--- config.mk ---
export PLATFORM = asap7
export DESIGN_NAME = decomp_line_ctrl_flat
export DESIGN_NICKNAME = d
export VERILOG_FILES = /design/src/rtl/decomp_line_ctrl_if.sv /design/src/rtl/decomp_line_ctrl.sv /design/src/flat_wrapper.sv
export SDC_FILE = /design/constraint.sdc
export NUM_CORES = 1
export LEC_CHECK = 0
export ABC_AREA = 1
export BUFFER_PORTS_ARGS = -buffer_cell BUFx2_ASAP7_75t_R
export CORE_AREA = 1.5 1.5 34.3 34.5
export CORNER = TC
export CTS_BUF_LIST = BUFx4_ASAP7_75t_R BUFx8_ASAP7_75t_R BUFx16f_ASAP7_75t_R
export CTS_CLUSTER_SIZE = 40
export DETAILED_ROUTE_END_ITERATION = 8
export DIE_AREA = 0 0 35.8 36
export GPL_TIMING_DRIVEN = 0
export HOLD_SLACK_MARGIN = 8.0
export PLACE_DENSITY_LB_ADDON = 0.1
export SLEW_MARGIN = 20
export SYNTH_ARGS = -nofsm -noshare
export SYNTH_HDL_FRONTEND = slang
export SYNTH_SLANG_ARGS = --single-unit
--- constraint.sdc ---
# times in ps, capacitances in fF
create_clock -name clk -period 1179 [get_ports clk]
set_input_delay 117.9 -clock clk [delete_from_list [all_inputs] [get_ports clk]]
set_output_delay 117.9 -clock clk [all_outputs]
set_load 5 [all_outputs]
--- src/rtl/decomp_line_ctrl_if.sv ---
// decomp_line_ctrl_if: request, compressed-store, decompressor and response signals of the line controller.
interface decomp_line_ctrl_if;
  logic         req0_valid, req1_valid;
  logic [3:0]   req0_addr, req1_addr;
  logic         req0_ready, req1_ready;
  logic         mem_en;
  logic [3:0]   mem_addr;
  logic [259:0] mem_rdata;
  logic [259:0] dec_data;
  logic         dec_start;
  logic [255:0] dec_line;
  logic         rsp_valid, rsp_ready, rsp_id;
  logic [255:0] rsp_line;
  logic         rsp_err;
  logic         busy;
  modport master (
    output req0_valid, req1_valid, req0_addr, req1_addr, mem_rdata, dec_line, rsp_ready,
    input  req0_ready, req1_ready, mem_en, mem_addr, dec_data, dec_start,
           rsp_valid, rsp_id, rsp_line, rsp_err, busy
  );
  modport slave (
    input  req0_valid, req1_valid, req0_addr, req1_addr, mem_rdata, dec_line, rsp_ready,
    output req0_ready, req1_ready, mem_en, mem_addr, dec_data, dec_start,
           rsp_valid, rsp_id, rsp_line, rsp_err, busy
  );
endinterface

--- src/rtl/decomp_line_ctrl.sv ---
// decomp_line_ctrl: two-requester round-robin line reader that fetches an encoded line and runs it through the decompressor.
module decomp_line_ctrl #(
  parameter int MEM_LAT     = 1,
  parameter int DEC_LAT     = 1,
  parameter int ADDR_OFFSET = 6
) (
  input  logic clk,
  input  logic rst,
  decomp_line_ctrl_if.slave bus
);
  typedef enum logic [2:0] {IDLE, RD, WMEM, DEC, WDEC, RESP} state_t;
  state_t       state_q, state_d;
  logic         id_q, id_d, ptr_q, ptr_d, err_q, err_d;
  logic         mem_en_q, mem_en_d, dec_start_q, dec_start_d, rsp_valid_q, rsp_valid_d;
  logic [1:0]   cnt_q, cnt_d;
  logic [3:0]   mem_addr_q, mem_addr_d;
  logic [259:0] word_q, word_d;
  logic [255:0] line_q, line_d;
  logic         gnt0, gnt1, rdata_ok, word_ok;
  always_comb begin
    gnt0 = bus.req0_valid && (!bus.req1_valid || !ptr_q) && state_q == IDLE && !rst;
    gnt1 = bus.req1_valid && (!bus.req0_valid ||  ptr_q) && state_q == IDLE && !rst;
    rdata_ok = !bus.mem_rdata[3] || &bus.mem_rdata[3:0];
    word_ok  = !word_q[3] || &word_q[3:0];
    state_d     = state_q;
    id_d        = id_q;
    ptr_d       = ptr_q;
    err_d       = err_q;
    cnt_d       = cnt_q;
    word_d      = word_q;
    line_d      = line_q;
    rsp_valid_d = rsp_valid_q;
    mem_en_d    = 1'b0;
    dec_start_d = 1'b0;
    mem_addr_d  = '0;
    case (state_q)
      IDLE: if (gnt0 || gnt1) begin
        id_d       = gnt1;
        ptr_d      = gnt0;
        mem_en_d   = 1'b1;
        mem_addr_d = (gnt1 ? bus.req1_addr : bus.req0_addr) + 4'(ADDR_OFFSET);
        state_d    = RD;
      end
      RD: begin
        cnt_d   = '0;
        state_d = WMEM;
      end
      WMEM: if (cnt_q == 2'(MEM_LAT - 1)) begin
        word_d      = bus.mem_rdata;
        dec_start_d = rdata_ok;
        state_d     = DEC;
      end else cnt_d = cnt_q + 2'd1;
      DEC: begin
        cnt_d   = '0;
        state_d = WDEC;
      end
      WDEC: if (cnt_q == 2'(DEC_LAT - 1)) begin
        line_d      = word_ok ? bus.dec_line : '0;
        err_d       = !word_ok;
        rsp_valid_d = 1'b1;
        state_d     = RESP;
      end else cnt_d = cnt_q + 2'd1;
      RESP: if (bus.rsp_ready) begin
        rsp_valid_d = 1'b0;
        state_d     = IDLE;
      end
      default: state_d = IDLE;
    endcase
  end
  always_ff @(posedge clk or posedge rst) begin
    if (rst) begin
      state_q     <= IDLE;
      id_q        <= 1'b0;
      ptr_q       <= 1'b0;
      err_q       <= 1'b0;
      cnt_q       <= '0;
      word_q      <= '0;
      line_q      <= '0;
      mem_en_q    <= 1'b0;
      mem_addr_q  <= '0;
      dec_start_q <= 1'b0;
      rsp_valid_q <= 1'b0;
    end else begin
      state_q     <= state_d;
      id_q        <= id_d;
      ptr_q       <= ptr_d;
      err_q       <= err_d;
      cnt_q       <= cnt_d;
      word_q      <= word_d;
      line_q      <= line_d;
      mem_en_q    <= mem_en_d;
      mem_addr_q  <= mem_addr_d;
      dec_start_q <= dec_start_d;
      rsp_valid_q <= rsp_valid_d;
    end
  end
  assign bus.req0_ready = gnt0;
  assign bus.req1_ready = gnt1;
  assign bus.mem_en     = mem_en_q;
  assign bus.mem_addr   = mem_addr_q;
  assign bus.dec_start  = dec_start_q;
  assign bus.dec_data   = (state_q == DEC || state_q == WDEC) ? word_q : '0;
  assign bus.rsp_valid  = rsp_valid_q;
  assign bus.rsp_id     = rsp_valid_q & id_q;
  assign bus.rsp_err    = rsp_valid_q & err_q;
  assign bus.rsp_line   = rsp_valid_q ? line_q : '0;
  assign bus.busy       = state_q != IDLE;
endmodule

--- src/flat_wrapper.sv ---
// flat-port wrapper written by rule: the top's interface ports become plain ports
module decomp_line_ctrl_flat 
#(
  parameter int MEM_LAT     = 1,
  parameter int DEC_LAT     = 1,
  parameter int ADDR_OFFSET = 6
)
  (clk, rst, bus_req0_valid, bus_req1_valid, bus_req0_addr, bus_req1_addr, bus_mem_rdata, bus_dec_line, bus_rsp_ready, bus_req0_ready, bus_req1_ready, bus_mem_en, bus_mem_addr, bus_dec_data, bus_dec_start, bus_rsp_valid, bus_rsp_id, bus_rsp_line, bus_rsp_err, bus_busy);
  decomp_line_ctrl_if bus_i ();
  input  logic clk;
  input  logic rst;
  input wire logic [$bits(bus_i.req0_valid)-1:0] bus_req0_valid;
  input wire logic [$bits(bus_i.req1_valid)-1:0] bus_req1_valid;
  input wire logic [$bits(bus_i.req0_addr)-1:0] bus_req0_addr;
  input wire logic [$bits(bus_i.req1_addr)-1:0] bus_req1_addr;
  input wire logic [$bits(bus_i.mem_rdata)-1:0] bus_mem_rdata;
  input wire logic [$bits(bus_i.dec_line)-1:0] bus_dec_line;
  input wire logic [$bits(bus_i.rsp_ready)-1:0] bus_rsp_ready;
  output wire logic [$bits(bus_i.req0_ready)-1:0] bus_req0_ready;
  output wire logic [$bits(bus_i.req1_ready)-1:0] bus_req1_ready;
  output wire logic [$bits(bus_i.mem_en)-1:0] bus_mem_en;
  output wire logic [$bits(bus_i.mem_addr)-1:0] bus_mem_addr;
  output wire logic [$bits(bus_i.dec_data)-1:0] bus_dec_data;
  output wire logic [$bits(bus_i.dec_start)-1:0] bus_dec_start;
  output wire logic [$bits(bus_i.rsp_valid)-1:0] bus_rsp_valid;
  output wire logic [$bits(bus_i.rsp_id)-1:0] bus_rsp_id;
  output wire logic [$bits(bus_i.rsp_line)-1:0] bus_rsp_line;
  output wire logic [$bits(bus_i.rsp_err)-1:0] bus_rsp_err;
  output wire logic [$bits(bus_i.busy)-1:0] bus_busy;
  assign bus_i.req0_valid = bus_req0_valid;
  assign bus_i.req1_valid = bus_req1_valid;
  assign bus_i.req0_addr = bus_req0_addr;
  assign bus_i.req1_addr = bus_req1_addr;
  assign bus_i.mem_rdata = bus_mem_rdata;
  assign bus_i.dec_line = bus_dec_line;
  assign bus_i.rsp_ready = bus_rsp_ready;
  assign bus_req0_ready = bus_i.req0_ready;
  assign bus_req1_ready = bus_i.req1_ready;
  assign bus_mem_en = bus_i.mem_en;
  assign bus_mem_addr = bus_i.mem_addr;
  assign bus_dec_data = bus_i.dec_data;
  assign bus_dec_start = bus_i.dec_start;
  assign bus_rsp_valid = bus_i.rsp_valid;
  assign bus_rsp_id = bus_i.rsp_id;
  assign bus_rsp_line = bus_i.rsp_line;
  assign bus_rsp_err = bus_i.rsp_err;
  assign bus_busy = bus_i.busy;
  decomp_line_ctrl #(.MEM_LAT(MEM_LAT), .DEC_LAT(DEC_LAT), .ADDR_OFFSET(ADDR_OFFSET)) u_core (.clk(clk), .rst(rst), .bus(bus_i));
endmodule
==> results.json, run 1 <==
{
  "status": "finished clean",
  "cts_max_path_buffers": 3,
  "fp.dieW_um": 35.80,
  "grt_max_degree": 96,
  "p_clk_share_pct": 13.0,
  "synth-seq-area-share_pct": 54.01,
  "htree_levels": 1,
  "rows": 121,
  "power.internal_mw": 1.713,
  "swShare_pct": 43.90,
  "crit_fanout": 10,
  "final_common_cell": "BUFx2",
  "yosysWarnings": 1,
  "clk_latency_ps": 107,
  "total_power_mw": 3.054,
  "synth_seq_cells": 531,
  "slew_viol_final": 0,
  "whs_path_depth": 2,
  "cts-resized-gates": 0,
  "synth_area_per_cell_um2": 0.1585,
  "sequentialPowerShare_pct": 33.2,
  "maxSlewHeadroom_pct": 40.31,
  "drtAntennaViolNets": 0,
  "grt_pass1_wl_mm": 18.57,
  "drive_gt1_share_pct": 41.19,
  "hp-class": "input port to register",
  "fin_worst_skew_ps": 11.76,
  "dr_total_vias": 28989,
  "r2r_end": "u_core.line_q[102]",
  "final_cell_mix": "1123 x BUFx2, 786 x NOR2x1, 531 x DFFASRHQNx1, 531 x TIEHIx1, 278 x INVx1",
  "p_leak_nw": 353.1,
  "grt_util_all_layers_pct": 12.16,
  "instances_no_fill": 4302,
  "cp-start-kind": "register",
  "ys_types": 30,
  "worstSetupPathType": "register to output pin",
  "avgRoutedWirePerCell_um": 3.171,
  "drt-vias-per-instance": 6.738,
  "fin_ws_ps": 625.6,
  "period_share_pct": 46.94,
  "pin_count": 1057,
  "powerDensity_mw_per_mm2": 6145,
  "numCtsBuffers": 31,
  "initial_core_util_pct": 34.81,
  "syn-cell-area_um2": 372.7,
  "first_pass_iters": 5,
  "syn_inst": 2351,
  "holdPathEnd": "u_core.line_q[224]",
  "ys_top_cells_by_area": "DFFASRHQNx1 54%, NOR2x1 18%, AO22x2 5.5%",
  "final_nets": 4505,
  "place.gp.congestion": 0.6062,
  "globalRoute.totalOverflow": 0,
  "die-area_mm2": 0.001289,
  "dpl.hpwl_mm": 11.01,
  "syn2layout_area_growth_pct": 33.35,
  "core_mm2": 0.001071,
  "yosysTopAreaCellShare_pct": 54.01,
  "placed_cell_area_um2": 484.5,
  "place_inst": 4246,
  "design_area_um2": 497.0,
  "synth_top_cell_by_area": "DFFASRHQNx1",
  "hold_violations": 0,
  "cts_hold_buf": 0,
  "route.detailed.drc": 0,
  "setup_violations": 0,
  "peakVddDrop_mv": 3.194,
  "drt_wl_total_mm": 13.64,
  "portBuffers": 1056,
  "num_antenna_cells": 0,
  "worst-r2r-cell-count": 6,
  "cts_root_buffer": "BUFx8",
  "max_freq_ghz": 1.807,
  "switchingPower_mw": 1.341,
  "cts.clk_slew.worst_paths_ps": 20,
  "tightest_slew_ps": 191.0,
  "die_h_um": 36,
  "reg2reg_slack_ps": 867,
  "crit_required_ps": 1061,
  "tns_ps": 0,
  "place_ws_ps": 718.1,
  "drt-initial-drc-count": 547,
  "cts_tree": "done",
  "r2r-start": "u_core.state_q[2]",
  "first_global_vias": 25713,
  "rsz0062_at_grt": "no",
  "drv_cap": 0,
  "min_period_ps": 553.4,
  "worstHoldStart": "bus_dec_line[224]",
  "end_kind": "output pin",
  "arrival_ps": 436,
  "combinationalPowerShare_pct": 53.7,
  "post_cts.repair.setup_buffers": 0,
  "clkSinkCount": 531,
  "startpoint": "u_core.state_q[2]"
}
-- power groups by stage --
stage,clock [mW],combinational [mW],sequential [mW]
detailed placement,0,1.65,1.02
floorplan,0,1.26,1.01
finish,0.398,1.64,1.02
global placement,0,1.64,1.03
global route,0.418,1.71,1.03
CTS,0.403,1.65,1.01
-- registers in the layout, indices dropped and copies added, names as in the netlist --
register and flops:
u_core.bus.mem_addr 4, u_core.bus.mem_en 1, u_core.ptr_q 1, u_core.id_q 1, u_core.bus.rsp_valid 1, u_core.cnt_q 2
u_core.line_q 256, u_core.bus.dec_start 1, u_core.err_q 1, u_core.state_q 3, u_core.word_q 260
-- routing by layer --
metal  vias up  GRT usage (%)  routed length [um]
M1       10151              -                   -
M2       15946          25.22                4590
M3        2177          20.08                5342
M4         711          8.174                2165
M5           4          7.925                1540
M6           0              0                   2
M7           -              0                   0
-- metrics by stage --
step	hold WS, ps	utilization (%)
final	23.71	46.41
after global routing	17.17	46.41
after CTS	16.75	46.41
after detailed placement	61.10	45.24
after global placement	61.54	44.99
after floorplan	57.22	-
-- worst max-delay path by stage --
stage	endpoint	slack, ps	cells after the start
2_1_floorplan	bus_req0_ready	271	5
3_3_place_gp	bus_req0_ready	72	7
3_5_place_dp	bus_req0_ready	718	8
4_1_cts	bus_dec_data[93]	621	9
5_1_grt	bus_dec_data[135]	606	9
6_report	bus_dec_data[135]	626	9
-- layout make-up --
type	instances	area (um^2)
Multi-Input combinational cell	1365	136.8
Tap cell	303	8.835
Tie cell	531	23.23
Buffer	172	22.21
Clock inverter	16	1.618
Timing Repair Buffer	1062	79.61
Inverter	282	12.54
Clock buffer	40	10.94
Fill cell	5924	573.8
Sequential cell	531	201.3
-- critical path, cell delays in order (launching register included) --
cell         delay, ps
DFFASRHQNx1         84
INVx3               26
NOR2x1              23
INVx1               18
OA21x2              25
BUFx6f              24
BUFx12f             23
BUFx12f             31
NOR2x1              18
BUFx2               33
-- cell families (layout without fill, tap and decap cells) --
logic type	count (synthesis)	in the layout	synth area share (%)
flops	531	531	54.01
other cells	1	531	0.01174
compound gates	542	542	17.20
buf+inv	454	1572	9.286
simple gates	823	823	19.50
-- synth_stat cells --
library cell	count
BUFx6f	4
NOR2x1	786
OA21x2	2
NAND2x1	16
AO21x2	200
AND3x2	1
NAND3x1	3
INVx3	1
NOR3x1	1
INVx2	3
OR4x1	1
AO21x1	67
AND2x2	3
AND3x1	4
OAI21x1	9
AO22x2	140
AO22x1	116
AOI21x1	7
BUFx12f	45
OA211x2	1
NAND2x2	3
BUFx2	67
AND2x4	3
BUFx4f	1
AND4x1	1
BUFx3	55
TIEHIx1	1
INVx1	278
DFFASRHQNx1	531
OR3x1	1
Note: power is estimated with default switching activity, not from simulation.
==> inputs of run 2 (changes only) <==
--- a/config.mk
+++ b/config.mk
@@ -7,12 +7,12 @@
 export LEC_CHECK = 0
 export ABC_AREA = 1
 export BUFFER_PORTS_ARGS = -buffer_cell BUFx2_ASAP7_75t_R
-export CORE_AREA = 1.5 1.5 34.3 34.5
+export CORE_AREA = 1.5 1.5 34.6 34.8
 export CORNER = TC
 export CTS_BUF_LIST = BUFx4_ASAP7_75t_R BUFx8_ASAP7_75t_R BUFx16f_ASAP7_75t_R
 export CTS_CLUSTER_SIZE = 40
 export DETAILED_ROUTE_END_ITERATION = 8
-export DIE_AREA = 0 0 35.8 36
+export DIE_AREA = 0 0 36.1 36.3
 export GPL_TIMING_DRIVEN = 0
 export HOLD_SLACK_MARGIN = 8.0
 export PLACE_DENSITY_LB_ADDON = 0.1
==> constraint.sdc (replaced) <==
# times in ps, capacitances in fF
create_clock -name clk -period 530 [get_ports clk]
set_input_delay 53 -clock clk [delete_from_list [all_inputs] [get_ports clk]]
set_output_delay 53 -clock clk [all_outputs]
set_load 5 [all_outputs]
==> run 2 against run 1 <==
  * Sequential power grew 120%
  * Clock-buffer cell count grew 7
  * Sequential cell count is the same
  * Largest cell class is now buffers
  * Register-to-register slack lost 660 ps
  * Worst setup slack lost 580 ps
  * Hold slack lost 9.7 ps
  * Routed wire length grew 7.6%
==> results.json, run 2 (same netlist as run 1, synthesis figures left out) <==
{
  "status": "finished clean",
  "grt_util_all_layers_pct": 12.69,
  "max_freq_ghz": 2.080,
  "fp.dieW_um": 36.10,
  "final_cell_mix": "2579 x BUFx2, 786 x NOR2x1, 531 x DFFASRHQNx1, 531 x TIEHIx1, 278 x INVx1",
  "slew_viol_final": 0,
  "period_share_pct": 90.70,
  "maxSlewHeadroom_pct": 30.25,
  "total_power_mw": 7.573,
  "die_h_um": 36.30,
  "reg2reg_slack_ps": 206,
  "cts_tree": "done",
  "end_kind": "output pin",
  "design_area_um2": 604.5,
  "clk_latency_ps": 96,
  "crit_required_ps": 477,
  "crit_end": "bus_dec_data[106]",
  "core_mm2": 0.001089,
  "first_global_vias": 30204,
  "cts_root_buffer": "BUFx8",
  "portBuffers": 1056,
  "clkSinkCount": 531,
  "htree_levels": 2,
  "grt_pass1_wl_mm": 19.91,
  "rsz0062_at_grt": "no",
  "avgRoutedWirePerCell_um": 2.547,
  "arrival_ps": 428,
  "cts_max_path_buffers": 3,
  "first_pass_iters": 4,
  "r2r_end": "u_core.word_q[103]",
  "initial_core_util_pct": 34.24,
  "largest_reg_flops": 260,
  "drt_wl_total_mm": 14.68,
  "placed_cell_area_um2": 484.4,
  "globalRoute.totalOverflow": 0,
  "cp-start-kind": "register",
  "final_nets": 5964,
  "num_antenna_cells": 0,
  "startpoint": "u_core.state_q[2]",
  "pin_count": 1057,
  "drv_cap": 0,
  "worst-r2r-cell-count": 8,
  "hp-class": "input port to register",
  "drt-initial-drc-count": 623,
  "syn2layout_area_growth_pct": 62.19,
  "fin_worst_skew_ps": 7.469,
  "crit_fanout": 10,
  "die-area_mm2": 0.001310,
  "grt_max_degree": 119,
  "powerDensity_mw_per_mm2": 12530,
  "hold_violations": 0,
  "r2r-start": "u_core.state_q[1]",
  "tightest_slew_ps": 223.2,
  "min_period_ps": 480.7,
  "place.gp.congestion": 0.6196,
  "dr_total_vias": 35816,
  "peakVddDrop_mv": 4.877,
  "drive_gt1_share_pct": 56.91,
  "p_leak_nw": 460.0,
  "drtAntennaViolNets": 0,
  "final_common_cell": "BUFx2",
  "route.detailed.drc": 0,
  "dpl.hpwl_mm": 11.18,
  "regMostFlops": "u_core.word_q",
  "drt-vias-per-instance": 6.214,
  "numCtsBuffers": 34,
  "cts.clk_slew.worst_paths_ps": 15,
  "rows": 122,
  "setup_violations": 0,
  "worstSetupPathType": "register to output pin",
  "final_core_util_pct": 55.53
}
run 2: changes by cell type in the layout (fill, tap and decap cells not counted):
cell | previous run | this run
CKINVDCx5p33 | 2 | 0
INVx11 | 1 | 0
BUFx2 | 1123 | 2579
BUFx16f | 28 | 32
BUFx8 | 10 | 13
INVx4 | 5 | 0
INVx5 | 0 | 1
CKINVDCx16 | 0 | 1
INVx3 | 2 | 3
INVx6 | 0 | 1
run 2: layer usage:
metal | track usage (%) | routed length, um | up-vias
M1 | - | - | 13069
M6 | 0 | 0 | 0
M5 | 6.529 | 1202 | 6
M4 | 7.352 | 1980 | 727
M3 | 23.28 | 6536 | 2678
M7 | 0 | 0 | -
M2 | 26.08 | 4962 | 19336
run 2: per-stage QoR:
step                      hold WS (ps)  worst slack, ps  setup TNS (ps)  std cells
after floorplan                  57.22            16.03               0       2881
after global placement           60.96           -94.06          -670.7       4243
after detailed placement         61.53            157.4               0       4248
after CTS                       -29.33            45.72               0       5171
after global routing             7.118            31.04               0       5764
final                            13.99            49.31               0       5764
run 2: power breakdown:
part	switching (mW)	internal [mW]
combinational	2.31	2.04
clock	0.448	0.510
sequential	0.433	1.83
run 2: critical path: stages (launching register included):
cell,delay (ps)
DFFASRHQNx1,84
INVx3,26
NOR2x1,23
INVx1,18
OA21x2,25
BUFx6f,25
BUFx12f,24
BUFx12f,30
NOR2x1,19
BUFx2,33
run 2: layout make-up:
class | count | area [um^2]
buffer | 172 | 22.21
clock inverter | 12 | 0.8311
fill | 6246 | 484.1
clock buffer | 47 | 12.74
inverter | 282 | 12.79
multi-input combinational | 1365 | 136.8
tap | 306 | 8.923
timing repair buffer | 2518 | 185.7
sequential | 531 | 201.3
tie | 531 | 23.23
run 2: worst min path at each step:
stage                       startpoint                  to  slack (ps)  cells after the start
floorplan                  u_core.id_q         u_core.id_q          57                      1
global placement           u_core.id_q         u_core.id_q          61                      1
detailed placement        u_core.err_q        u_core.err_q          62                      1
CTS                 bus_mem_rdata[237]  u_core.word_q[237]         -29                      2
global route        bus_mem_rdata[225]  u_core.word_q[225]           7                      4
finish              bus_mem_rdata[240]  u_core.word_q[240]          14                      4
run 2: what timing repair did:
action	CTS	global route
setup buffers	0	0
hold buffers	864	592
gates resized for setup	0	0
hold endpoints to repair	579	289
==> inputs of run 3 (changes only) <==
==> constraint.sdc (replaced) <==
# times in ps, capacitances in fF
create_clock -name clk -period 530 [get_ports clk]
set_input_delay 106 -clock clk [delete_from_list [all_inputs] [get_ports clk]]
set_output_delay 106 -clock clk [all_outputs]
set_load 5 [all_outputs]
==> run 3 against run 2 <==
  * Register-to-register slack improved by 16 ps
  * Sequential share of layout area rose by 6.7 points
  * Fmax is 6.2% lower
  * Critical path type unchanged
  * Largest power group unchanged
  * Design area is 17% lower
  * Largest cell class is now sequential cells
  * Non-clock buffer count fell by 1382
==> results.json, run 3 (same netlist as run 1, synthesis figures left out) <==
{
  "tns_ps": 0,
  "final_common_cell": "BUFx2",
  "fp.dieW_um": 36.10,
  "regMostFlops": "u_core.word_q",
  "r2r_end": "u_core.word_q[103]",
  "final_cell_mix": "1162 x BUFx2, 784 x NOR2x1, 531 x DFFASRHQNx1, 531 x TIEHIx1, 278 x INVx1",
  "grt_pass1_wl_mm": 18.63,
  "worstSetupPathType": "register to output pin",
  "whs_path_depth": 2,
  "initial_core_util_pct": 34.24,
  "drv_cap": 0,
  "rsz0062_at_grt": "yes",
  "worst-r2r-cell-count": 7,
  "die_h_um": 36.30,
  "slew_viol_final": 0,
  "first_global_vias": 26104,
  "drtAntennaViolNets": 0,
  "num_antenna_cells": 0,
  "drt-initial-drc-count": 588,
  "clkSinkCount": 531,
  "hp-class": "input port to register",
  "reg2reg_slack_ps": 221,
  "peakVddDrop_mv": 4.288,
  "max_freq_ghz": 1.951,
  "r2r-start": "u_core.state_q[1]",
  "hold_violations": 0,
  "arrival_ps": 407,
  "cts.clk_slew.worst_paths_ps": 20,
  "crit_required_ps": 424,
  "powerDensity_mw_per_mm2": 13620,
  "avgRoutedWirePerCell_um": 3.164,
  "fin_worst_skew_ps": 13.45,
  "cp-start-kind": "register",
  "cts_max_path_buffers": 3,
  "grt_util_all_layers_pct": 12.05,
  "syn2layout_area_growth_pct": 35.01,
  "largest_reg_flops": 260,
  "die-area_mm2": 0.001310,
  "first_pass_iters": 4,
  "dpl.hpwl_mm": 11.13,
  "end_kind": "output pin",
  "final_nets": 4579,
  "cts_tree": "done",
  "worstHoldStart": "bus_dec_line[227]",
  "globalRoute.totalOverflow": 0,
  "p_leak_nw": 360.9,
  "drt_wl_total_mm": 13.86,
  "status": "finished clean",
  "startpoint": "u_core.state_q[0]",
  "tightest_slew_ps": 226.5,
  "fin_hold_ws_ps": 14.46,
  "core_mm2": 0.001089,
  "setup_violations": 0,
  "htree_levels": 1,
  "route.detailed.drc": 0,
  "portBuffers": 1056,
  "maxSlewHeadroom_pct": 29.23,
  "grt_max_degree": 125,
  "cts_root_buffer": "BUFx8",
  "min_period_ps": 512.6,
  "period_share_pct": 96.72,
  "pin_count": 1057,
  "place.gp.congestion": 0.6033,
  "holdPathEnd": "u_core.line_q[227]",
  "dr_total_vias": 29737,
  "crit_fanout": 13,
  "numCtsBuffers": 31,
  "drive_gt1_share_pct": 42.34,
  "clk_latency_ps": 109,
  "rows": 122,
  "drt-vias-per-instance": 6.789
}
[run 3: changes by cell type in the layout (fill, tap and decap cells not counted), sizes merged]
cell | previous run | this run
INV | 293 | 296
BUF | 2737 | 1350
[run 3: worst max-delay path by stage]
stage                              to  cells after the start  slack [ps]
floorplan              bus_req0_ready                      5          22
global placement       bus_req0_ready                      7         -59
detailed placement     bus_req0_ready                      8          64
CTS                 bus_dec_data[109]                      8           4
global route        bus_dec_data[108]                      8          -2
finish              bus_dec_data[108]                      8          17
[run 3: worst max-delay path, stage by stage (launching register included)]
cell and delay, ps:
DFFASRHQNx1 82, AND2x4 34, NAND2x2 12, OA21x2 24
BUFx6f 20, BUFx12f 22, BUFx6f 35, NOR2x1 11
BUFx2 31
[run 3: area by class of cell]
type | count | area, um^2
fillers | 5921 | 585.4
flip-flops and latches | 531 | 201.3
multi-input cells | 1365 | 137.0
repair buffers | 1136 | 85.45
tie cells | 531 | 23.23
plain buffers | 172 | 22.21
inverters | 282 | 12.90
clock buffers | 42 | 11.07
well taps | 306 | 8.923
clock inverters | 15 | 1.196
[run 3: repair_timing]
item,CTS,global route
setup buffers,1,9
hold buffers,51,11
pin swaps,0,2
endpoints found under the setup margin,110,77
resized for setup,0,33
endpoints found under the hold margin,51,11
cloned,0,3
[run 3: stage by stage]
step / total power [mW] / utilization (%) / cells / area, um^2 / worst slack, ps
final: 6.853 / 46.23 / 4380 / 503.2 / 17.40
after global routing: 7.078 / 46.23 / 4380 / 503.2 / -1.811
after CTS: 6.842 / 45.94 / 4356 / 500.1 / 3.946
after detailed placement: 5.946 / 44.47 / 4247 / 484.1 / 63.63
after global placement: 5.940 / 44.29 / 4243 / 482.2 / -59.45
after floorplan: 5.023 / - / 2881 / 396.3 / 21.88
[run 3: report_power, final]
part           switching [mW]  internal [mW]  total (mW)
registers               0.422           1.83        2.25
clock network           0.441          0.448       0.889
logic                    2.14           1.57        3.71
[run 3: metal layers]
| layer | GRT usage, % | routed length [um] | up-vias |
|---|---|---|---|
| M7 | 0.2244 | 43 | - |
| M1 | - | - | 10300 |
| M6 | 0.3075 | 42 | 10 |
| M5 | 7.894 | 1604 | 16 |
| M2 | 24.93 | 4720 | 16340 |
| M4 | 7.061 | 1931 | 771 |
| M3 | 20.38 | 5516 | 2300 |
